Note: the PDK is modified. The flow below ran on IHP SG13G2 with a modified .lib file, in which the cells' delays, pin capacitances and power were randomly rescaled. The results are therefore not those of the original IHP SG13G2. The other PDK files (.lef, .gds, wire RC) are unchanged.

`src/rtl/seq_restoring_divider_if.sv`:
```
// Start/busy/done handshake and operand/result bus between the ALU sequencer
// (master) and the restoring divider (slave).
interface seq_restoring_divider_if #(
  parameter int WIDTH = 8
) ();
  logic             start;
  logic [WIDTH-1:0] dividend;
  logic [WIDTH-1:0] divisor;
  logic             busy;
  logic             done;
  logic [WIDTH-1:0] quotient;
  logic [WIDTH-1:0] remainder;
  logic             div_by_zero;

  modport master (
    output start, dividend, divisor,
    input  busy, done, quotient, remainder, div_by_zero
  );

  modport slave (
    input  start, dividend, divisor,
    output busy, done, quotient, remainder, div_by_zero
  );
endinterface

```
`src/rtl/seq_restoring_divider.sv`:
```
// Multi-cycle unsigned restoring divider: one quotient bit per clock via
// shift and two's-complement trial subtract, with a start/busy/done handshake.
module seq_restoring_divider #(
  parameter int WIDTH = 8
) (
  input logic                    clk,
  input logic                    reset,
  seq_restoring_divider_if.slave bus
);
  localparam int CW = $clog2(WIDTH);
  localparam logic [CW-1:0] LAST_COUNT = CW'(WIDTH - 1);
  localparam logic [WIDTH:0] ONE = {{WIDTH{1'b0}}, 1'b1};

  typedef enum logic [1:0] {
    IDLE = 2'd0,
    RUN  = 2'd1,
    FIN  = 2'd2
  } state_t;

  state_t state_reg, state_next;

  // The stored remainder is WIDTH bits: after each restore R < D, so the
  // extra bit of the WIDTH+1 working value is always zero between steps.
  logic [WIDTH-1:0] r_reg;
  logic [WIDTH-1:0] q_reg;
  logic [WIDTH-1:0] d_reg;
  logic [CW-1:0]    count_reg;
  logic [WIDTH-1:0] quotient_reg;
  logic [WIDTH-1:0] remainder_reg;
  logic             div_by_zero_reg;

  logic             accept;
  logic             divisor_zero;
  logic             last_step;
  logic [WIDTH:0]   r_shift;
  logic [WIDTH:0]   trial;
  logic             trial_ok;
  logic [WIDTH-1:0] r_step;
  logic [WIDTH-1:0] q_step;
  logic             busy;
  logic             done;

  assign accept       = bus.start && (state_reg != RUN);
  assign divisor_zero = (bus.divisor == '0);
  assign last_step    = (state_reg == RUN) && (count_reg == LAST_COUNT);

  // One restoring step: trial = R_shifted + ~{0,D} + 1, keep it if non-negative.
  always_comb begin
    r_shift  = {r_reg, q_reg[WIDTH-1]};
    trial    = r_shift + ~{1'b0, d_reg} + ONE;
    trial_ok = ~trial[WIDTH];
    r_step   = trial_ok ? trial[WIDTH-1:0] : r_shift[WIDTH-1:0];
    q_step   = {q_reg[WIDTH-2:0], trial_ok};
  end

  always_ff @(posedge clk or posedge reset) begin
    if (reset) begin
      state_reg <= IDLE;
    end else begin
      state_reg <= state_next;
    end
  end

  always_comb begin
    state_next = state_reg;
    case (state_reg)
      IDLE: begin
        if (bus.start) begin
          state_next = divisor_zero ? FIN : RUN;
        end
      end
      RUN: begin
        if (last_step) begin
          state_next = FIN;
        end
      end
      FIN: begin
        if (bus.start) begin
          state_next = divisor_zero ? FIN : RUN;
        end else begin
          state_next = IDLE;
        end
      end
      default: state_next = IDLE;
    endcase
  end

  always_comb begin
    busy = 1'b0;
    done = 1'b0;
    case (state_reg)
      RUN:     busy = 1'b1;
      FIN:     done = 1'b1;
      default: ;
    endcase
  end

  always_ff @(posedge clk or posedge reset) begin
    if (reset) begin
      r_reg           <= '0;
      q_reg           <= '0;
      d_reg           <= '0;
      count_reg       <= '0;
      quotient_reg    <= '0;
      remainder_reg   <= '0;
      div_by_zero_reg <= 1'b0;
    end else if (accept) begin
      d_reg           <= bus.divisor;
      r_reg           <= '0;
      q_reg           <= bus.dividend;
      count_reg       <= '0;
      div_by_zero_reg <= divisor_zero;
      if (divisor_zero) begin
        quotient_reg  <= '1;
        remainder_reg <= bus.dividend;
      end
    end else if (state_reg == RUN) begin
      r_reg     <= r_step;
      q_reg     <= q_step;
      count_reg <= count_reg + 1'b1;
      if (last_step) begin
        quotient_reg  <= q_step;
        remainder_reg <= r_step;
      end
    end
  end

  assign bus.busy        = busy;
  assign bus.done        = done;
  assign bus.quotient    = quotient_reg;
  assign bus.remainder   = remainder_reg;
  assign bus.div_by_zero = div_by_zero_reg;

endmodule
```
`src/flat_wrapper.sv`:
```
// flat-port wrapper written by rule: the top's interface ports become plain ports
module seq_restoring_divider_flat 
#(
  parameter int WIDTH = 8
)
  (clk, reset, bus_start, bus_dividend, bus_divisor, bus_busy, bus_done, bus_quotient, bus_remainder, bus_div_by_zero);
  seq_restoring_divider_if #(.WIDTH(WIDTH)) bus_i ();
  input logic clk;
  input logic reset;
  input wire logic [$bits(bus_i.start)-1:0] bus_start;
  input wire logic [$bits(bus_i.dividend)-1:0] bus_dividend;
  input wire logic [$bits(bus_i.divisor)-1:0] bus_divisor;
  output wire logic [$bits(bus_i.busy)-1:0] bus_busy;
  output wire logic [$bits(bus_i.done)-1:0] bus_done;
  output wire logic [$bits(bus_i.quotient)-1:0] bus_quotient;
  output wire logic [$bits(bus_i.remainder)-1:0] bus_remainder;
  output wire logic [$bits(bus_i.div_by_zero)-1:0] bus_div_by_zero;
  assign bus_i.start = bus_start;
  assign bus_i.dividend = bus_dividend;
  assign bus_i.divisor = bus_divisor;
  assign bus_busy = bus_i.busy;
  assign bus_done = bus_i.done;
  assign bus_quotient = bus_i.quotient;
  assign bus_remainder = bus_i.remainder;
  assign bus_div_by_zero = bus_i.div_by_zero;
  seq_restoring_divider #(.WIDTH(WIDTH)) u_core (.clk(clk), .reset(reset), .bus(bus_i));
endmodule
```
`config.mk`:
```
export PLATFORM = ihp-sg13g2
export DESIGN_NAME = seq_restoring_divider_flat
export DESIGN_NICKNAME = d
export VERILOG_FILES = /design/src/rtl/seq_restoring_divider_if.sv /design/src/rtl/seq_restoring_divider.sv /design/src/flat_wrapper.sv
export SDC_FILE = /design/constraint.sdc
export NUM_CORES = 1
export LEC_CHECK = 0
export BUFFER_PORTS_ARGS = -buffer_cell sg13g2_buf_2
export CORE_UTILIZATION = 55
export CTS_BUF_LIST = sg13g2_buf_8
export CTS_CLUSTER_DIAMETER = 100
export DETAILED_ROUTE_END_ITERATION = 6
export GPL_ROUTABILITY_DRIVEN = 0
export LIB_FILES = /design/modified/sg13g2_stdcell_typ_1p20V_25C.lib
export MAX_ROUTING_LAYER = Metal4
export PLACE_DENSITY = 0.78
export SLEW_MARGIN = 0
export SYNTH_ARGS = -nofsm -noshare
export SYNTH_HDL_FRONTEND = slang
export SYNTH_SLANG_ARGS = --single-unit
export TNS_END_PERCENT = 30
```
`constraint.sdc`:
```
create_clock -name clk -period 1.35 [get_ports clk]
set_clock_uncertainty 0.2 [all_clocks]
set_input_delay 0.135 -clock clk [delete_from_list [all_inputs] [get_ports clk]]
set_output_delay 0.135 -clock clk [all_outputs]
set_load 0.01 [all_outputs]
```
`ihp-sg13g2_excerpts/config.mk`:
```
# Excerpt of ihp-sg13g2/config.mk
# A value set with ?= is a default, which the design's own settings replace.
export DONT_USE_CELLS += \
sg13g2_lgcp_1 \
sg13g2_sighold \
sg13g2_slgcp_1 \
sg13g2_dfrbp_2
export IO_PLACER_V ?= Metal2
export IO_PLACER_H ?= Metal3
export MIN_ROUTING_LAYER    ?= Metal2
export MAX_ROUTING_LAYER    ?= Metal5
```
`ihp-sg13g2_excerpts/tech.lef`:
```
# Excerpt of ihp-sg13g2/lef/sg13g2_tech.lef
LAYER Metal1
  TYPE ROUTING ;
  DIRECTION HORIZONTAL ;
  PITCH 0.42 ;
  WIDTH 0.16 ;
END Metal1
LAYER Metal2
  TYPE ROUTING ;
  DIRECTION VERTICAL ;
  PITCH 0.48 ;
  WIDTH 0.20 ;
END Metal2
LAYER Metal3
  TYPE ROUTING ;
  DIRECTION HORIZONTAL ;
  PITCH 0.42 ;
  WIDTH 0.20 ;
END Metal3
LAYER Metal4
  TYPE ROUTING ;
  DIRECTION VERTICAL ;
  PITCH 0.48 ;
  WIDTH 0.20 ;
END Metal4
LAYER Metal5
  TYPE ROUTING ;
  DIRECTION HORIZONTAL ;
  PITCH 0.42 ;
  WIDTH 0.20 ;
END Metal5
# Excerpt of ihp-sg13g2/lef/sg13g2_stdcell.lef
SITE CoreSite
  CLASS CORE ;
  SIZE 0.48 BY 3.78 ;
END CoreSite
```
`ihp-sg13g2_excerpts/setRC.tcl`:
```
# Excerpt of ihp-sg13g2/setRC.tcl
# kohm/um and pF/um, for estimates until the routed wires are extracted.
set_layer_rc -layer Metal2 -resistance 2.53519E-03 -capacitance 1.69121E-04
set_layer_rc -layer Metal3 -resistance 1.54329E-03 -capacitance 1.82832E-04
set_layer_rc -layer Metal4 -resistance 6.31424E-04 -capacitance 1.66454E-04
set_layer_rc -layer Metal5 -resistance 6.84051E-04 -capacitance 8.57431E-05
set_wire_rc -signal -resistance 2.07259E-03 -capacitance 1.73072E-04
set_wire_rc -clock -resistance 2.48603E-03 -capacitance 1.44812E-04
```
`ihp-sg13g2_excerpts/modified/cells.lib`:
```
/* modified .lib (not the original values) */
/* An excerpt, not the whole library; the values are the modified ones that the flow read. Cells:
   for some kinds of gate, the type with the most instances after synthesis of run 1. It also covers
   part of the worst setup path after synthesis of run 1. Some of that path's arcs have their delay
   table, with only the index points near the path's slews and loads. Of an arc's conditions, only
   those that set its delay on the path are kept. The other tables are samples, cut to their first
   index points. Everything else is left out. */
/* /design/modified/sg13g2_stdcell_typ_1p20V_25C.lib (modified) */
library (sg13g2_stdcell_typ_1p20V_25C) {
  delay_model : table_lookup;
  capacitive_load_unit (1,pf);
  leakage_power_unit : "1pW";
  time_unit : "1ns";
  voltage_unit : "1V";
  input_threshold_pct_fall : 50;
  input_threshold_pct_rise : 50;
  nom_voltage : 1.2;
  output_threshold_pct_fall : 50;
  output_threshold_pct_rise : 50;
  slew_lower_threshold_pct_fall : 20;
  slew_lower_threshold_pct_rise : 20;
  slew_upper_threshold_pct_fall : 80;
  slew_upper_threshold_pct_rise : 80;
  power_lut_template (POWER_7x7ds1) {
    variable_1 : input_transition_time;
    variable_2 : total_output_net_capacitance;
  }
  lu_table_template (TIMING_DELAY_7x7ds1) {
    variable_1 : input_net_transition;
    variable_2 : total_output_net_capacitance;
  }
  power_lut_template (passive_POWER_7x1ds1) {
    variable_1 : input_transition_time;
  }
  cell (sg13g2_a221oi_1) {
    area : 14.5152;
    pin (Y) {
      direction : "output";
      function : "!((A1*A2)+(B1*B2)+C1)";
      timing () {
        related_pin : "B1";
        timing_sense : negative_unate;
        timing_type : combinational;
        when : "(A1 * !A2 * B2 * !C1)";
        cell_fall (TIMING_DELAY_7x7ds1) {
          index_1 ("0.0186, 0.0966");
          index_2 ("0.001, 0.0234, 0.039");
          values ( \
            "0.0402149, 0.123678, 0.18038", \
            "0.067967, 0.160923, 0.218015" \
          );
        }
      }
    }
    pin (A1) {
      direction : "input";
      capacitance : 0.00302588;
      rise_capacitance : 0.00300008;
      fall_capacitance : 0.00305169;
    }
    pin (A2) {
      direction : "input";
      capacitance : 0.00306252;
      rise_capacitance : 0.00311178;
      fall_capacitance : 0.00301327;
    }
    pin (B1) {
      direction : "input";
      capacitance : 0.00298302;
      rise_capacitance : 0.00297453;
      fall_capacitance : 0.00299151;
    }
    pin (B2) {
      direction : "input";
      capacitance : 0.003081;
      rise_capacitance : 0.00314695;
      fall_capacitance : 0.00301506;
    }
    pin (C1) {
      direction : "input";
      capacitance : 0.00291302;
      rise_capacitance : 0.00299204;
      fall_capacitance : 0.002834;
    }
  }
  cell (sg13g2_a22oi_1) {
    area : 10.8486;
    cell_leakage_power : 76.3758;
    pin (Y) {
      direction : "output";
      function : "!((A1*A2)+(B1*B2))";
    }
    pin (A1) {
      direction : "input";
      capacitance : 0.00316568;
      rise_capacitance : 0.00314218;
      fall_capacitance : 0.00318918;
    }
    pin (A2) {
      direction : "input";
      capacitance : 0.0031576;
      rise_capacitance : 0.00321;
      fall_capacitance : 0.00310522;
    }
    pin (B1) {
      direction : "input";
      capacitance : 0.00309863;
      rise_capacitance : 0.00323855;
      fall_capacitance : 0.00295871;
    }
    pin (B2) {
      direction : "input";
      capacitance : 0.0030757;
      rise_capacitance : 0.00314037;
      fall_capacitance : 0.00301104;
    }
  }
  cell (sg13g2_and4_1) {
    area : 14.5152;
    cell_leakage_power : 92.6645;
    pin (X) {
      direction : "output";
      function : "(A*B*C*D)";
      timing () {
        related_pin : "D";
        timing_sense : positive_unate;
        timing_type : combinational;
        cell_fall (TIMING_DELAY_7x7ds1) {
          index_1 ("0.0186, 0.0966, 0.174");
          index_2 ("0.001, 0.0234");
          values ( \
            "0.046818, 0.0838674", \
            "0.0715654, 0.10892", \
            "0.0890438, 0.127298" \
          );
        }
      }
    }
    pin (A) {
      direction : "input";
      capacitance : 0.003057;
      rise_capacitance : 0.00303976;
      fall_capacitance : 0.00307425;
    }
    pin (B) {
      direction : "input";
      capacitance : 0.00321957;
      rise_capacitance : 0.00326404;
      fall_capacitance : 0.00317509;
    }
    pin (C) {
      direction : "input";
      capacitance : 0.00321364;
      rise_capacitance : 0.00327011;
      fall_capacitance : 0.00315716;
    }
    pin (D) {
      direction : "input";
      capacitance : 0.0032239;
      rise_capacitance : 0.00329256;
      fall_capacitance : 0.00315524;
    }
  }
  cell (sg13g2_buf_1) {
    area : 7.2576;
    cell_leakage_power : 110.317;
    pin (X) {
      direction : "output";
      function : "A";
    }
    pin (A) {
      direction : "input";
      capacitance : 0.00244446;
      rise_capacitance : 0.00247615;
      fall_capacitance : 0.00241277;
    }
  }
  cell (sg13g2_buf_8) {
    area : 23.5872;
    pin (X) {
      direction : "output";
      function : "A";
      timing () {
        related_pin : "A";
        timing_sense : positive_unate;
        timing_type : combinational;
        cell_fall (TIMING_DELAY_7x7ds1) {
          index_1 ("0.0186, 0.0966");
          index_2 ("0.001, 0.1872, 0.312");
          values ( \
            "0.051063, 0.104153, 0.133085", \
            "0.0811604, 0.13523, 0.16421" \
          );
        }
      }
    }
    pin (A) {
      direction : "input";
      capacitance : 0.00925104;
      rise_capacitance : 0.00940556;
      fall_capacitance : 0.00909654;
    }
  }
  cell (sg13g2_dfrbpq_1) {
    area : 48.9888;
    cell_leakage_power : 382.887;
    pin (Q) {
      direction : "output";
      function : "IQ";
      timing () {
        related_pin : "CLK";
        timing_sense : non_unate;
        timing_type : rising_edge;
        cell_rise (TIMING_DELAY_7x7ds1) {
          index_1 ("0.0186, 0.0966");
          index_2 ("0.001, 0.0234, 0.039");
          values ( \
            "0.0797191, 0.112994, 0.135085", \
            "0.0988803, 0.132448, 0.154598" \
          );
        }
      }
    }
    pin (CLK) {
      direction : "input";
      capacitance : 0.00271429;
      rise_capacitance : 0.00290996;
      fall_capacitance : 0.002486;
      internal_power () {
        rise_power (passive_POWER_7x1ds1) {
          index_1 ("0.0186, 0.0966, 0.174");
          values ( \
            "0.0113782, 0.0109803, 0.0110075" \
          );
        }
      }
    }
    pin (D) {
      direction : "input";
      capacitance : 0.00139123;
      rise_capacitance : 0.00138134;
      fall_capacitance : 0.00140113;
    }
    pin (RESET_B) {
      direction : "input";
      capacitance : 0.00498493;
      rise_capacitance : 0.00499466;
      fall_capacitance : 0.00497681;
    }
    ff (IQ,IQN) {
      clear : "RESET_B'";
      clocked_on : "CLK";
      next_state : "D";
    }
  }
  cell (sg13g2_inv_1) {
    area : 5.4432;
    cell_leakage_power : 40.322;
    pin (Y) {
      direction : "output";
      function : "!(A)";
      timing () {
        related_pin : "A";
        timing_sense : negative_unate;
        timing_type : combinational;
        cell_rise (TIMING_DELAY_7x7ds1) {
          index_1 ("0.0186, 0.0966");
          index_2 ("0.001, 0.0234, 0.039");
          values ( \
            "0.0162461, 0.0670686, 0.101228", \
            "0.0314684, 0.100629, 0.13615" \
          );
        }
      }
    }
    pin (A) {
      direction : "input";
      capacitance : 0.00289612;
      rise_capacitance : 0.00294839;
      fall_capacitance : 0.00284387;
    }
  }
  cell (sg13g2_mux2_1) {
    area : 18.144;
    cell_leakage_power : 229.095;
    pin (X) {
      direction : "output";
      function : "(!S*A0)+(S*A1)";
      timing () {
        related_pin : "S";
        timing_sense : negative_unate;
        timing_type : combinational;
        when : "(A0 * !A1)";
        cell_fall (TIMING_DELAY_7x7ds1) {
          index_1 ("0.0186, 0.0966, 0.174");
          index_2 ("0.001, 0.0234, 0.039");
          values ( \
            "0.110886, 0.163747, 0.192649", \
            "0.137594, 0.190398, 0.219397", \
            "0.154613, 0.207322, 0.236441" \
          );
        }
      }
    }
    pin (A0) {
      direction : "input";
      capacitance : 0.00300299;
      rise_capacitance : 0.00304885;
      fall_capacitance : 0.00295713;
    }
    pin (A1) {
      direction : "input";
      capacitance : 0.00311538;
      rise_capacitance : 0.00316105;
      fall_capacitance : 0.00306971;
    }
    pin (S) {
      direction : "input";
      capacitance : 0.00545433;
      rise_capacitance : 0.00550432;
      fall_capacitance : 0.00540435;
    }
  }
  cell (sg13g2_nand4_1) {
    area : 10.8864;
    cell_leakage_power : 89.7404;
    pin (Y) {
      direction : "output";
      function : "!(A*B*C*D)";
      timing () {
        related_pin : "B";
        timing_sense : negative_unate;
        timing_type : combinational;
        cell_fall (TIMING_DELAY_7x7ds1) {
          index_1 ("0.0186, 0.0966, 0.174");
          index_2 ("0.001, 0.0234, 0.039");
          values ( \
            "0.0605397, 0.211818, 0.315802", \
            "0.0825388, 0.239041, 0.343535", \
            "0.0982056, 0.264856, 0.370118" \
          );
        }
      }
      internal_power () {
        related_pin : "D";
        rise_power (POWER_7x7ds1) {
          index_1 ("0.0186, 0.0966");
          index_2 ("0.001, 0.0234, 0.039");
          values ( \
            "0.0035865, 0.00352889, 0.00352478", \
            "0.00327579, 0.00340105, 0.00332268" \
          );
        }
      }
    }
    pin (A) {
      direction : "input";
      capacitance : 0.00267006;
      rise_capacitance : 0.0026993;
      fall_capacitance : 0.00264081;
    }
    pin (B) {
      direction : "input";
      capacitance : 0.00279962;
      rise_capacitance : 0.00288949;
      fall_capacitance : 0.00270973;
    }
    pin (C) {
      direction : "input";
      capacitance : 0.00281704;
      rise_capacitance : 0.00291873;
      fall_capacitance : 0.00271534;
    }
    pin (D) {
      direction : "input";
      capacitance : 0.00278939;
      rise_capacitance : 0.00290278;
      fall_capacitance : 0.002676;
    }
  }
  cell (sg13g2_nor2_2) {
    area : 10.8864;
    pin (Y) {
      direction : "output";
      function : "!(A+B)";
      timing () {
        related_pin : "B";
        timing_sense : negative_unate;
        timing_type : combinational;
        cell_rise (TIMING_DELAY_7x7ds1) {
          index_1 ("0.0186, 0.0966");
          index_2 ("0.001, 0.0234, 0.039, 0.0648");
          values ( \
            "0.0260912, 0.0834264, 0.121779, 0.184599", \
            "0.0433313, 0.111923, 0.151137, 0.214397" \
          );
        }
      }
    }
    pin (A) {
      direction : "input";
      capacitance : 0.00499086;
      rise_capacitance : 0.00495154;
      fall_capacitance : 0.00503017;
    }
    pin (B) {
      direction : "input";
      capacitance : 0.00481972;
      rise_capacitance : 0.00494596;
      fall_capacitance : 0.00469346;
    }
  }
  cell (sg13g2_nor3_1) {
    area : 9.072;
    cell_leakage_power : 65.608;
    pin (Y) {
      direction : "output";
      function : "!(A+B+C)";
    }
    pin (A) {
      direction : "input";
      capacitance : 0.00258944;
      rise_capacitance : 0.00255431;
      fall_capacitance : 0.00262457;
    }
    pin (B) {
      direction : "input";
      capacitance : 0.00259914;
      rise_capacitance : 0.00259088;
      fall_capacitance : 0.00260742;
    }
    pin (C) {
      direction : "input";
      capacitance : 0.00249293;
      rise_capacitance : 0.00255951;
      fall_capacitance : 0.00242635;
    }
  }
  cell (sg13g2_o21ai_1) {
    area : 9.072;
    cell_leakage_power : 125.374;
    pin (Y) {
      direction : "output";
      function : "!((A1+A2)*B1)";
      timing () {
        related_pin : "A2";
        timing_sense : negative_unate;
        timing_type : combinational;
        cell_rise (TIMING_DELAY_7x7ds1) {
          index_1 ("0.0186, 0.0966, 0.174");
          index_2 ("0.001, 0.0234");
          values ( \
            "0.0409387, 0.151455", \
            "0.0615282, 0.176394", \
            "0.0759794, 0.200757" \
          );
        }
      }
      internal_power () {
        related_pin : "B1";
        rise_power (POWER_7x7ds1) {
          index_1 ("0.0186, 0.0966");
          index_2 ("0.001, 0.0234");
          values ( \
            "0.00215767, 0.00281199", \
            "0.00196227, 0.00251127" \
          );
        }
      }
    }
    pin (A1) {
      direction : "input";
      capacitance : 0.00364127;
      rise_capacitance : 0.00374131;
      fall_capacitance : 0.00354123;
    }
    pin (A2) {
      direction : "input";
      capacitance : 0.00360785;
      rise_capacitance : 0.00380974;
      fall_capacitance : 0.00340595;
    }
    pin (B1) {
      direction : "input";
      capacitance : 0.0034664;
      rise_capacitance : 0.00356359;
      fall_capacitance : 0.00336921;
    }
  }
  cell (sg13g2_or2_1) {
    area : 9.072;
    cell_leakage_power : 76.9797;
    pin (X) {
      direction : "output";
      function : "(A+B)";
      timing () {
        related_pin : "A";
        timing_sense : positive_unate;
        timing_type : combinational;
        cell_rise (TIMING_DELAY_7x7ds1) {
          index_1 ("0.0186, 0.0966");
          index_2 ("0.001, 0.0234");
          values ( \
            "0.0326927, 0.0709578", \
            "0.0542476, 0.0928162" \
          );
        }
      }
    }
    pin (A) {
      direction : "input";
      capacitance : 0.00241938;
      rise_capacitance : 0.00241011;
      fall_capacitance : 0.00242863;
    }
    pin (B) {
      direction : "input";
      capacitance : 0.00225118;
      rise_capacitance : 0.00230198;
      fall_capacitance : 0.00220036;
    }
  }
  cell (sg13g2_xnor2_1) {
    area : 14.5152;
    cell_leakage_power : 151.918;
    pin (Y) {
      direction : "output";
      function : "!(A^B)";
      timing () {
        related_pin : "A";
        timing_sense : non_unate;
        timing_type : combinational;
        cell_rise (TIMING_DELAY_7x7ds1) {
          index_1 ("0.0186, 0.0966");
          index_2 ("0.001, 0.0234, 0.039");
          values ( \
            "0.0304618, 0.104392, 0.154754", \
            "0.0458852, 0.122406, 0.172972" \
          );
        }
      }
    }
    pin (A) {
      direction : "input";
      capacitance : 0.00640884;
      rise_capacitance : 0.00644668;
      fall_capacitance : 0.006371;
    }
    pin (B) {
      direction : "input";
      capacitance : 0.00580067;
      rise_capacitance : 0.00582496;
      fall_capacitance : 0.00577639;
    }
  }
}
```
(results with the modified .lib)
## After elaboration in Yosys (flattened, before gate mapping)

Index checks and enable logic that the tools add are counted.

| word-level totals | value |
|---|---|
| flip-flop bits (word level) | 46 |
| output and inout bits | 19 |
| input port bits | 19 |
| logic and storage cells | 50 |

| cells by class | value |
|---|---|
| add/subtract/negate cells | 3 |
| multiplexer cells | 22 |
| reductions and logical operators | 8 |
| eq/ne operators | 7 |
| bitwise operators | 2 |

Operators by type and width:

| cell | count |
|---|---|
| 8-bit two-way mux | 13 |
| 9-bit by 1-bit adder with 9-bit output (second input constant) | 1 |
| 9-bit adder | 1 |
| 8-bit inverter with 9-bit output | 1 |
| 8-bit logical NOT | 1 |
| 2-bit two-way mux | 4 |
| 3-bit two-way mux | 2 |
| 2-bit one-hot mux with 3 select lines | 1 |
| 2-bit by 1-bit inequality test with 1-bit output (second input constant) | 2 |
| 2-bit inequality test (second input constant) | 2 |
| 2-bit nonzero test | 2 |
| 3-bit by 1-bit adder with 3-bit output (second input constant) | 1 |
| 3-bit == test (second input constant) | 1 |
| 3-bit AND reduction | 1 |
| 2-bit by 1-bit == test with 1-bit output (second input constant) | 1 |
| 2-bit == test (second input constant) | 1 |
| 1-bit logical AND | 2 |
| 2-bit logical NOT | 1 |
| 1-bit two-way mux | 2 |
| 2-bit AND reduction | 1 |
| 1-bit inverter | 1 |

## Depth between registers and ports, before layout

Gate-level depths: netlist of run 1.

| depth | value |
|---|---|
| depth in word-level cells | 7 |
| gate-level depth with buffers | 10 |
| gate-level depth less buffers | 8 |

## Worst setup path after synthesis of run 1

Ideal clock, no wire load.

| timing | value |
|---|---|
| path kind | reg-to-reg |
| start | reg u_core.r_reg[0] |
| end | reg u_core.remainder_reg[2] (netlist: u_core.bus.remainder[2]) |
| arrival | 1030 ps |
| slack | 54 ps |
| library setup time | 66 ps |
| stages on the path, launching flop included | 10 |
| period minus slack after synthesis | 1296 ps |
| data required time | 1084 ps |
| cell sequence | dfrbpq_1 -> nand2b_1 -> a221oi_1 -> o21ai_1 -> nand4_1 -> and4_1 -> buf_8 -> nor2_2 -> mux2_1 -> nor4_2 |

| between the ends | value |
|---|---|
| longest elaborated chain between the ends | 6 |

Ends and longest elaborated chain:

| item | RTL line | source |
|---|---|---|
| start, declared | seq_restoring_divider.sv:24 | `logic [WIDTH-1:0] r_reg;` |
| start signal, assigned | seq_restoring_divider.sv:118 | `r_reg <= r_step;` |
| 9-bit adder | seq_restoring_divider.sv:50 | `trial = r_shift + ~{1'b0, d_reg} + ONE;` |
| 9-bit by 1-bit adder with 9-bit output | seq_restoring_divider.sv:50 |  |
| 8-bit two-way mux | seq_restoring_divider.sv:52 | `r_step = trial_ok ? trial[WIDTH-1:0] : r_shift[WIDTH-1:0];` |
| 8-bit two-way mux | seq_restoring_divider.sv:121 | `if (last_step) begin` |
| 8-bit two-way mux | seq_restoring_divider.sv:117 | `end else if (state_reg == RUN) begin` |
| 8-bit two-way mux | seq_restoring_divider.sv:107 | `end else if (accept) begin` |
| end signal, assigned | seq_restoring_divider.sv:115 | `remainder_reg <= bus.dividend;` |
| end signal, assigned | seq_restoring_divider.sv:123 | `remainder_reg <= r_step;` |
| end, declared | seq_restoring_divider.sv:29 | `logic [WIDTH-1:0] remainder_reg;` |

Every way passes these cells. The select of a mux whose other input is x is not followed.
A chain may end at the register's enable or synchronous reset.

## Worst setup path in the final report of run 1

| timing | value |
|---|---|
| start | reg u_core.r_reg[0] |
| end | reg u_core.r_reg[1] |

| between the ends | value |
|---|---|
| longest elaborated chain between the ends | 5 |

Ends and longest elaborated chain:

| item | RTL line |
|---|---|
| 9-bit adder | seq_restoring_divider.sv:50 |
| 9-bit by 1-bit adder with 9-bit output | seq_restoring_divider.sv:50 |
| 8-bit two-way mux * | seq_restoring_divider.sv:52 |
| 8-bit two-way mux * | seq_restoring_divider.sv:117 |
| 8-bit two-way mux * | seq_restoring_divider.sv:107 |

Every way passes the cells marked *; elsewhere a longest branch is shown, timed or not. The select of a mux whose other input is x is not followed.

## The excerpt's cells in the synthesized netlist of run 1

Cells by type:

| library cell | count | area of all instances (um2) |
|---|---|---|
| dfrbpq_1 | 46 | 2253.5 |
| o21ai_1 | 44 | 399.2 |
| nand4_1 | 34 | 370.1 |
| nor3_1 | 32 | 290.3 |
| inv_1 | 31 | 168.7 |
| buf_1 | 24 | 174.2 |
| mux2_1 | 13 | 235.9 |
| a22oi_1 | 12 | 130.2 |
| xnor2_1 | 10 | 145.2 |
| buf_8 | 3 | 70.8 |
| a221oi_1 | 3 | 43.5 |
| or2_1 | 3 | 27.2 |
| and4_1 | 2 | 29.0 |
| nor2_2 | 1 | 10.9 |
| other types (19) | 147 | 1380.8 |
| total | 405 | 5729.4 |

## Worst setup path after synthesis of run 1, arc by arc

Ideal clock, no wire load.

| start of the path | value |
|---|---|
| path kind | reg-to-reg |
| launch clock arrival | 0.0000 ns |

Arcs:

| library cell | timing arc | edges | slew at the input (ns) | fanout | load capacitance (pF) | arc delay (ns) | arrival at the output (ns) |
|---|---|---|---|---|---|---|---|
| dfrbpq_1 | CLK to Q | rise to rise | 0.0000 | 8 | 0.0201 | 0.1035 | 0.1035 |
| nand2b_1 | A_N to Y | rise to rise | 0.0462 | 2 | 0.0057 | 0.0661 | 0.1696 |
| a221oi_1 | B1 to Y | rise to fall | 0.0333 | 4 | 0.0127 | 0.0898 | 0.2594 |
| o21ai_1 | A2 to Y | fall to rise | 0.1059 | 5 | 0.0144 | 0.1329 | 0.3924 |
| nand4_1 | B to Y | rise to fall | 0.1277 | 3 | 0.0085 | 0.1425 | 0.5349 |
| and4_1 | D to X | fall to fall | 0.1196 | 1 | 0.0091 | 0.0904 | 0.6252 |
| buf_8 | A to X | fall to fall | 0.0268 | 8 | 0.0253 | 0.0612 | 0.6864 |
| nor2_2 | B to Y | fall to rise | 0.0205 | 5 | 0.0288 | 0.0975 | 0.7839 |
| mux2_1 | S to X | rise to fall | 0.1133 | 1 | 0.0049 | 0.1505 | 0.9344 |
| nor4_2 | B to Y | fall to rise | 0.0327 | 1 | 0.0014 | 0.0952 | 1.0296 |

| end of the path | value |
|---|---|
| arrival | 1.0296 ns |
| data required time | 1.0837 ns |
| slack | 0.0541 ns |

(results with the modified .lib)
==> impl_metrics.json, run 1 <==
{
  "clk_pin_slew_ns": 0.02,
  "finalInstanceArea_um2": 7343,
  "drv_fanout": 0,
  "wl_per_cell_um": 25.53,
  "max_stage_delay_ns": 0.14,
  "wl_metal4_um": 994,
  "drive_above_1_share_pct": 14.37,
  "place_ws_ns": -0.02537,
  "crit_type": "register to register",
  "fmax_mhz": 745.4,
  "drt_wl_total_mm": 13.68,
  "drv_cap": 0,
  "cellPowerDensity_nw_per_um2": 1143,
  "crit_end": "u_core.r_reg[1]",
  "relSlewSlack_pct": 86.17,
  "r2r_setup_slack_ns": 0.008,
  "hold_class": "register to register",
  "status": "finished with violations",
  "numCtsBuffers": 9,
  "r2r_end": "u_core.r_reg[1]",
  "area_growth_pct": 28.15,
  "swShare_pct": 34.94,
  "p_int_uw": 5460,
  "metal3_length_mm": 5.645,
  "hold_violations": 1,
  "syn_area_per_cell_um2": 14.15,
  "pwr-share-clk_pct": 10.7,
  "antenna_found_initial": 0,
  "cp_top_family": "simple AND/OR/NAND/NOR gates",
  "worstMarginPinSlew_ns": 0.3468,
  "syn_inst": 405,
  "critPathMaxFanout": 5,
  "fin_ws_ns": 0.008356,
  "grt_use_total_pct": 13.45,
  "grt_pass1_wl_mm": 21.55,
  "tap_cells": 0,
  "synthesis.area_um2": 5730,
  "ys_ff_latch": 46,
  "fin_crit_ns": 1.342,
  "synth_comb_area_leader": "simple AND/OR/NAND/NOR gates",
  "leakage_uw": 0.1872,
  "drtIter0Drc": 366,
  "post-route-util_pct": 73.42,
  "comb_power_share_pct": 53.2,
  "critical_path_depth": 11,
  "synth_mux_area_share_pct": 4.117,
  "viasPerCell": 6.713,
  "synth-xor-area-share_pct": 3.040,
  "h-tree-depth": 3,
  "crit_buf_inv": 3,
  "dpl_cell_area_um2": 6292,
  "initial_core_util_pct": 57.29,
  "r2r_start": "u_core.r_reg[0]",
  "cts_sinks": 46,
  "arrival_ns": 1.22,
  "cts_tree": "done",
  "grt_pass1_vias": 3476,
  "synth.distinct_cells": 33,
  "detailed_place_hpwl_mm": 9.367,
  "grt_max_degree": 9,
  "rows": 26,
  "finalCritPeriodShare_pct": 99.38,
  "hold_ws_ns": -0.001620,
  "clk_latency_ns": 0.14,
  "ys.flop_type": "dfrbpq_1",
  "die_h_um": 137.1,
  "synth_nets": 424,
  "sequentialPowerShare_pct": 36.1,
  "port_buffers": 37,
  "ctsLongestPathBuffers": 2,
  "core-area_um2": 10000,
  "violations": "hold timing",
  "vdd_drop_max_mv": 11.12,
  "cp_common_cell": "nand4_1",
  "cpMaxStageDelayCell": "a221oi_1",
  "metal2_length_mm": 7.044,
  "drv_slew": 0,
  "startpoint": "u_core.r_reg[0]",
  "path_cells": "nand2b_1 -> a221oi_1 -> buf_2 -> o21ai_1 -> buf_2 -> nand4_1 -> nand4_1 -> buf_4 -> nor4_1 -> a21oi_1 -> nand4_1",
  "num_vias": 3598,
  "crit_path_start_kind": "register",
  "endpoint_kind": "register",
  "setup_viol": 0,
  "pin_count": 38,
  "first_pass_iters": 4,
  "worstRegToRegCells": 11,
  "synth_compound_area_share_pct": 12.41,
  "fin_nets": 555,
  "rsz0062_at_grt": "true",
  "antennaDiodeCount": 0,
  "die_area_um2": 18790,
  "ant_nets": 0,
  "p_sw_uw": 2932,
  "yosys_warnings": 1,
  "synth_simple_gate_area_share_pct": 33.73,
  "total_power_uw": 8392,
  "drc": 0,
  "cp.required_ns": 1.23,
  "die_w_um": 137.1,
  "grt_overflow": 0,
  "synth_seq_area_share_pct": 39.33,
  "root_buffer": "buf_8"
}
[placed cells by master, fill, tap and decap left out, drive strengths merged, types with 10 or more instances in the layout]
cell type,synthesis,layout
inv,31,33
nor4,20,20
nor3,32,32
mux2,13,13
nand2b,13,13
dfrbpq,46,46
dlygate4sd3,0,39
buf,28,118
nand3,16,16
xnor2,10,10
nand2,35,35
o21ai,44,44
nand4,34,34
nor2,27,27
a22oi,12,12
[synth_stat cells, types with 2 or more instances]
cell,count,share of area (%)
a21o_1,4,0.89
nor2b_1,9,1.4
xnor2_1,10,2.5
o21ai_1,44,7.0
nor4_2,4,1.5
nand3b_1,7,1.6
buf_8,3,1.2
a21oi_1,8,1.3
nand4_1,34,6.5
a22oi_1,12,2.3
nor2_1,26,3.3
dfrbpq_1,46,39
nand2_1,34,4.3
and4_1,2,0.51
and2_1,2,0.32
a221oi_1,3,0.76
inv_1,31,2.9
mux2_1,13,4.1
nor3_1,32,5.1
nand3_1,16,2.5
nor4_1,16,3.0
buf_1,24,3.0
or2_1,3,0.48
xor2_1,2,0.51
nand2b_1,12,1.9
[power groups by stage]
stage               sequential, µW  combinational (µW)  clock, µW
floorplan                     3030                2580          0
global placement              3020                3550          0
detailed placement            3040                3590          0
CTS                           3010                4100        908
global route                  3080                4820        965
finish                        3030                4460        900
[how the worst min path moves through the flow]
stage,start,endpoint,slack [ns],depth (start not counted)
after floorplan,u_core.count_reg[1],u_core.count_reg[1],-0.05,1
after global placement,u_core.bus.quotient[4],u_core.bus.quotient[4],-0.04,2
after detailed placement,u_core.bus.quotient[3],u_core.bus.quotient[3],-0.04,2
after CTS,u_core.q_reg[4],u_core.q_reg[5],0.002,2
after global routing,reset,u_core.count_reg[2],0.01,2
final,u_core.q_reg[4],u_core.q_reg[5],-0.002,2
[area by class of cell]
type                            instances  area (µm²)
Inverter                               31       170.6
Clock inverter                          2       10.89
Multi-Input combinational cell        300        3114
Fill cell                             441        2658
Sequential cell                        46        2257
Clock buffer                            9       212.3
Timing Repair Buffer                  148        1579
[worst reg2reg max path, stage by stage, from the launching register on]
cell and delay (ns):
dfrbpq_1 0.09, nand2b_1 0.08, a221oi_1 0.14, buf_2 0.10
o21ai_1 0.06, buf_2 0.08, nand4_1 0.05, nand4_1 0.13
buf_4 0.10, nor4_1 0.14, a21oi_1 0.05, nand4_1 0.04
[routing by layer]
layer	up-vias	part of all wire, %	GRT usage, %
Metal1	1753	-	-
Metal3	183	41	14.22
Metal4	0	7.3	0.5632
Metal5	-	0	-
Metal2	1662	51	25.32
[metrics by stage]
stage	setup TNS, ns	cells
after floorplan	0	405
after global placement	0	475
after detailed placement	-0.08841	475
after CTS	0	527
after global routing	-0.5976	536
final	0	536
[what timing repair did]
action,CTS,global route
hold endpoints to repair,36,0
endpoints found under the setup margin,7,17
setup buffers,2,10
gates resized for setup,0,13
hold buffers,39,0
pin swaps,3,22
[logic make-up after synthesis]
group,Yosys count
flops,46
xor+xnor,12
compound gates,72
mux,13
simple gates,203
buf+inv,59
Power figures use the tool's default switching activity.
==> inputs of run 2 (changes only) <==
CORE_MARGIN = 20   (was not set)
HOLD_SLACK_MARGIN = 0.08   (was not set)
REMOVE_ABC_BUFFERS = 1   (was not set)
(results with the modified .lib)
==> run 2 against run 1 <==
Count of clock-buffer cells in the layout did not move. First-iteration DRC count shrank 20%. The flow finishes with violations (setup timing). Via count grew 7.1%. Wire length is 14% higher.
==> impl_metrics.json, run 2 (synthesis results as in run 1) <==
{
  "post-route-util_pct": 77.61,
  "fin_ws_ns": -0.02560,
  "ctsLongestPathBuffers": 2,
  "grt_pass1_wl_mm": 24.12,
  "drt_wl_total_mm": 15.58,
  "die_w_um": 142.1,
  "fin_crit_ns": 1.376,
  "finalCritPeriodShare_pct": 101.9,
  "clk_pin_slew_ns": 0.03,
  "root_buffer": "buf_8",
  "cp.required_ns": 1.23,
  "antenna_found_initial": 0,
  "setup_viol": 9,
  "leakage_uw": 0.1758,
  "dp_cells": 479,
  "numCtsBuffers": 9,
  "grt_pass1_vias": 3755,
  "layout_commonest_cell": "buf_1",
  "ant_nets": 0,
  "hold_violations": 0,
  "hold_class": "register to register",
  "die_area_um2": 20180,
  "crit_path_start_kind": "register",
  "initial_core_util_pct": 57.29,
  "grt_overflow": 0,
  "final_cell_mix": "buf_1, dlygate4sd3_1, buf_2, o21ai_1, dfrbpq_1",
  "detailed_place_hpwl_mm": 9.858,
  "status": "finished with violations",
  "arrival_ns": 1.25,
  "port_buffers": 37,
  "core-area_um2": 10000,
  "pin_count": 38,
  "worstMarginPinSlew_ns": 0.2030,
  "relSlewSlack_pct": 91.90,
  "first_pass_iters": 5,
  "die_h_um": 142.1,
  "fin_nets": 583,
  "cellPowerDensity_nw_per_um2": 1147,
  "cts_tree": "done",
  "clk_latency_ns": 0.14,
  "drc": 0,
  "cts_sinks": 46,
  "violations": "setup timing",
  "fmax_mhz": 727.0,
  "tap_cells": 0,
  "critPathMaxFanout": 4,
  "drv_fanout": 0,
  "viasPerCell": 6.830,
  "endpoint_kind": "register",
  "num_vias": 3852,
  "drv_cap": 0,
  "drive_above_1_share_pct": 15.25,
  "drtIter0Drc": 291,
  "grt_max_degree": 9,
  "crit_type": "register to register",
  "grt_use_total_pct": 14.52,
  "antennaDiodeCount": 0,
  "fin_cells": 564,
  "drv_slew": 0,
  "vdd_drop_max_mv": 10.50,
  "rsz0062_at_grt": "true",
  "fill_cells": 394,
  "area_growth_pct": 35.47,
  "rows": 26,
  "h-tree-depth": 3,
  "wl_per_cell_um": 27.62
}
## run 2: layout make-up
class                      count  area, µm²  share of cell area, %
clock buffer                   9      212.3                  2.735
timing repair buffer         176       1934                  24.92
inverter                      31      170.6                  2.197
clock inverter                 2      10.89                 0.1403
sequential                    46       2257                  29.08
multi-input combinational    300       3177                  40.93
## run 2: worst paths after layout
kind | slack [ns] | from | depth (start not counted) | end
setup / recovery | -0.03 | u_core.q_reg[7] | 10 | u_core.bus.remainder[7]
hold / removal | 0.10 | u_core.r_reg[2] | 3 | u_core.r_reg[2]
setup reg to reg | -0.03 | u_core.q_reg[7] | 10 | u_core.bus.remainder[7]
hold reg to reg | 0.10 | u_core.r_reg[2] | 3 | u_core.r_reg[2]
max in group asynchronous | 0.32 | reset | 5 | u_core.q_reg[3]
min in group asynchronous | 0.39 | reset | 4 | u_core.state_reg[0]
## run 2: worst max-delay path, cell delays in order (launching register included)
cell and delay (ns):
dfrbpq_1 0.09, nand2b_2 0.09, a221oi_1 0.17, buf_2 0.11
o21ai_1 0.06, nand4_1 0.08, buf_1 0.07, nand3_1 0.12
xnor2_1 0.10, mux2_1 0.17, a21oi_2 0.06
## run 2: through the flow
step	power (µW)	TNS (ns)	area (µm²)	setup WS [ns]	hold WS, ns
6_report	8906	-0.1183	7762	-0.02560	0.1026
5_1_grt	9314	-1.145	7762	-0.09030	0.1152
4_1_cts	8381	0	7579	0.0001071	0.08157
3_5_place_dp	6576	0	6296	0.001376	-0.03771
3_3_place_gp	6469	0	6296	0.02877	-0.04226
2_1_floorplan	5317	-4.113	5476	-0.2871	-0.05109
## run 2: per-layer routing
| layer | GRT usage (%) | wire [µm] | up-vias |
|---|---|---|---|
| Metal5 | - | 0 | - |
| Metal4 | 1.151 | 1417 | 0 |
| Metal3 | 15.12 | 6497 | 223 |
| Metal2 | 27.08 | 7662 | 1820 |
| Metal1 | - | - | 1809 |
## run 2: what timing repair did
action / in CTS / in global routing
gates cloned: 0 / 0
endpoints found under the hold margin: 48 / 0
pin swaps: 7 / 34
resized for setup: 8 / 21
hold buffers: 61 / 0
setup buffers: 4 / 9
endpoints found under the setup margin: 11 / 28
## run 2: power by group
part           switching (µW)  total (µW)  internal, µW
combinational            2470        4940          2480
sequential                283        3050          2760
clock                     376         917           540
==> inputs of run 3 (changes only) <==
CORE_UTILIZATION = 35   (was 55)
PLACE_DENSITY = 0.52   (was 0.78)
(results with the modified .lib)
==> run 3 against run 2 <==
The run still ends with setup timing unresolved. Die area up 40%. Design area rose by 4.0%. Wire length shrank 2.7%. Setup slack better by 0.0084 ns.
==> impl_metrics.json, run 3 (synthesis results as in run 1) <==
{
  "status": "finished with violations",
  "violations": "setup timing",
  "clk_pin_slew_ns": 0.03,
  "worstMarginPinSlew_ns": 0.2133,
  "layout_commonest_cell": "buf_1",
  "ant_nets": 0,
  "grt_pass1_wl_mm": 23.77,
  "metal2_length_mm": 7.595,
  "vdd_drop_max_mv": 16.08,
  "fin_ws_ns": -0.01719,
  "fin_nets": 606,
  "antenna_found_initial": 0,
  "fin_crit_ns": 1.367,
  "port_buffers": 37,
  "setup_viol": 2,
  "wl_metal4_um": 701,
  "path_cells": "nand2b_2 -> a221oi_1 -> buf_8 -> o21ai_1 -> o21ai_1 -> buf_1 -> nand3_1 -> xnor2_1 -> mux2_1 -> a21oi_2",
  "drv_cap": 0,
  "hold_violations": 0,
  "initial_core_util_pct": 35.98,
  "rsz0062_at_grt": "true",
  "hold_depth": 3,
  "cts_sinks": 46,
  "max_stage_delay_ns": 0.18,
  "cpMaxStageDelayCell": "a221oi_1",
  "root_buffer": "buf_8",
  "area_growth_pct": 40.94,
  "numCtsBuffers": 9,
  "drc": 0,
  "metal3_length_mm": 6.854,
  "endpoint_kind": "register",
  "rows": 33,
  "drt_wl_total_mm": 15.15,
  "first_pass_iters": 4,
  "cp_top_family": "compound AO/OA/AOI/OAI gates",
  "critPathMaxFanout": 4,
  "detailed_place_hpwl_mm": 10.76,
  "die_area_um2": 28210,
  "crit_type": "register to register",
  "pin_count": 38,
  "die_w_um": 168.0,
  "num_vias": 3674,
  "wl_per_cell_um": 25.81,
  "grt_max_degree": 9,
  "grt_pass1_vias": 3781,
  "worstRegToRegCells": 10,
  "cellPowerDensity_nw_per_um2": 1141,
  "cp_common_cell": "o21ai_1",
  "antennaDiodeCount": 0,
  "drtIter0Drc": 150,
  "drive_above_1_share_pct": 15.16,
  "fin_tns_setup_ns": -0.03140,
  "final_cell_mix": "buf_1, dlygate4sd3_1, buf_2, dfrbpq_1, o21ai_1",
  "drv_slew": 0,
  "crit_buf_inv": 2,
  "finalCritPeriodShare_pct": 101.3,
  "dpl_cell_area_um2": 6457,
  "finalInstanceArea_um2": 8076,
  "grt_overflow": 0,
  "clk_latency_ns": 0.14,
  "fill_cells": 964,
  "hold_class": "register to register",
  "cp.required_ns": 1.23,
  "crit_path_start_kind": "register",
  "relSlewSlack_pct": 91.49,
  "cts_tree": "done",
  "drv_fanout": 0,
  "ctsLongestPathBuffers": 2,
  "leakage_uw": 0.4478,
  "fmax_mhz": 731.4,
  "grt_use_total_pct": 10.12,
  "viasPerCell": 6.259,
  "critical_path_depth": 10,
  "h-tree-depth": 3,
  "arrival_ns": 1.25,
  "die_h_um": 168.0,
  "core-area_um2": 15930,
  "tap_cells": 0
}
## run 3: changes by cell type in the layout (fill, tap and decap cells not counted), moves of 2 or more
| cell | previous run | this run |
|---|---|---|
| nor4_1 | 7 | 9 |
| dlygate4sd3_1 | 61 | 66 |
| nor4_2 | 13 | 11 |
| buf_1 | 64 | 77 |
| buf_8 | 9 | 14 |
| buf_2 | 49 | 47 |
## run 3: repair_timing
action,4_1_cts,5_1_grt
resized for setup,2,27
pin swaps,7,24
hold buffers,66,0
setup endpoints to repair,8,26
cloned,0,0
setup buffers,3,13
hold endpoints to repair,45,0
## run 3: routing by layer
| layer | share of wire (%) | global-route usage, % |
|---|---|---|
| Metal2 | 50 | 17.59 |
| Metal3 | 45 | 12.08 |
| Metal4 | 4.6 | 0.08083 |
| Metal5 | 0 | - |
## run 3: stage by stage
| step | setup slack, ns | util [%] | power [µW] | instances | hold WS, ns |
|---|---|---|---|---|---|
| after floorplan | -0.2871 | - | 5317 | 377 | -0.05109 |
| after global placement | 0.009150 | 40.54 | 6818 | 494 | -0.04322 |
| after detailed placement | -0.02915 | 40.54 | 6870 | 494 | -0.04050 |
| after CTS | -0.02746 | 48.94 | 8678 | 574 | 0.09869 |
| after global routing | -0.1050 | 50.71 | 9765 | 587 | 0.1297 |
| final | -0.01719 | 50.71 | 9218 | 587 | 0.09820 |
## run 3: worst min-delay path, cell delays in order, from the launching register on
cell and delay [ns]:
dfrbpq_1 0.10, xnor2_1 0.06, nor3_1 0.03, nor4_2 0.07
## run 3: area by class of cell
| class | instances | area, µm² | area share, % |
|---|---|---|---|
| multi-input cells | 300 | 3159 | 39.11 |
| repair buffers | 199 | 2270 | 28.11 |
| flip-flops and latches | 46 | 2255 | 27.93 |
| clock buffers | 9 | 212.3 | 2.629 |
| inverters | 31 | 168.7 | 2.089 |
| clock inverters | 2 | 10.89 | 0.1348 |
## run 3: path summary, 6_finish.rpt
kind	from	end	slack [ns]
setup / recovery	u_core.q_reg[7]	u_core.bus.remainder[7]	-0.02
hold / removal	u_core.d_reg[2]	u_core.bus.remainder[2]	0.1
setup reg to reg	u_core.q_reg[7]	u_core.bus.remainder[7]	-0.02
hold reg to reg	u_core.d_reg[2]	u_core.bus.remainder[2]	0.1
max in group asynchronous	reset	u_core.bus.remainder[4]	0.34
min in group asynchronous	reset	u_core.bus.remainder[6]	0.29
## run 3: report_power, final
group | switching, µW | internal [µW] | total, µW
logic | 2440 | 2830 | 5270
clock network | 400 | 541 | 941
registers | 246 | 2760 | 3010
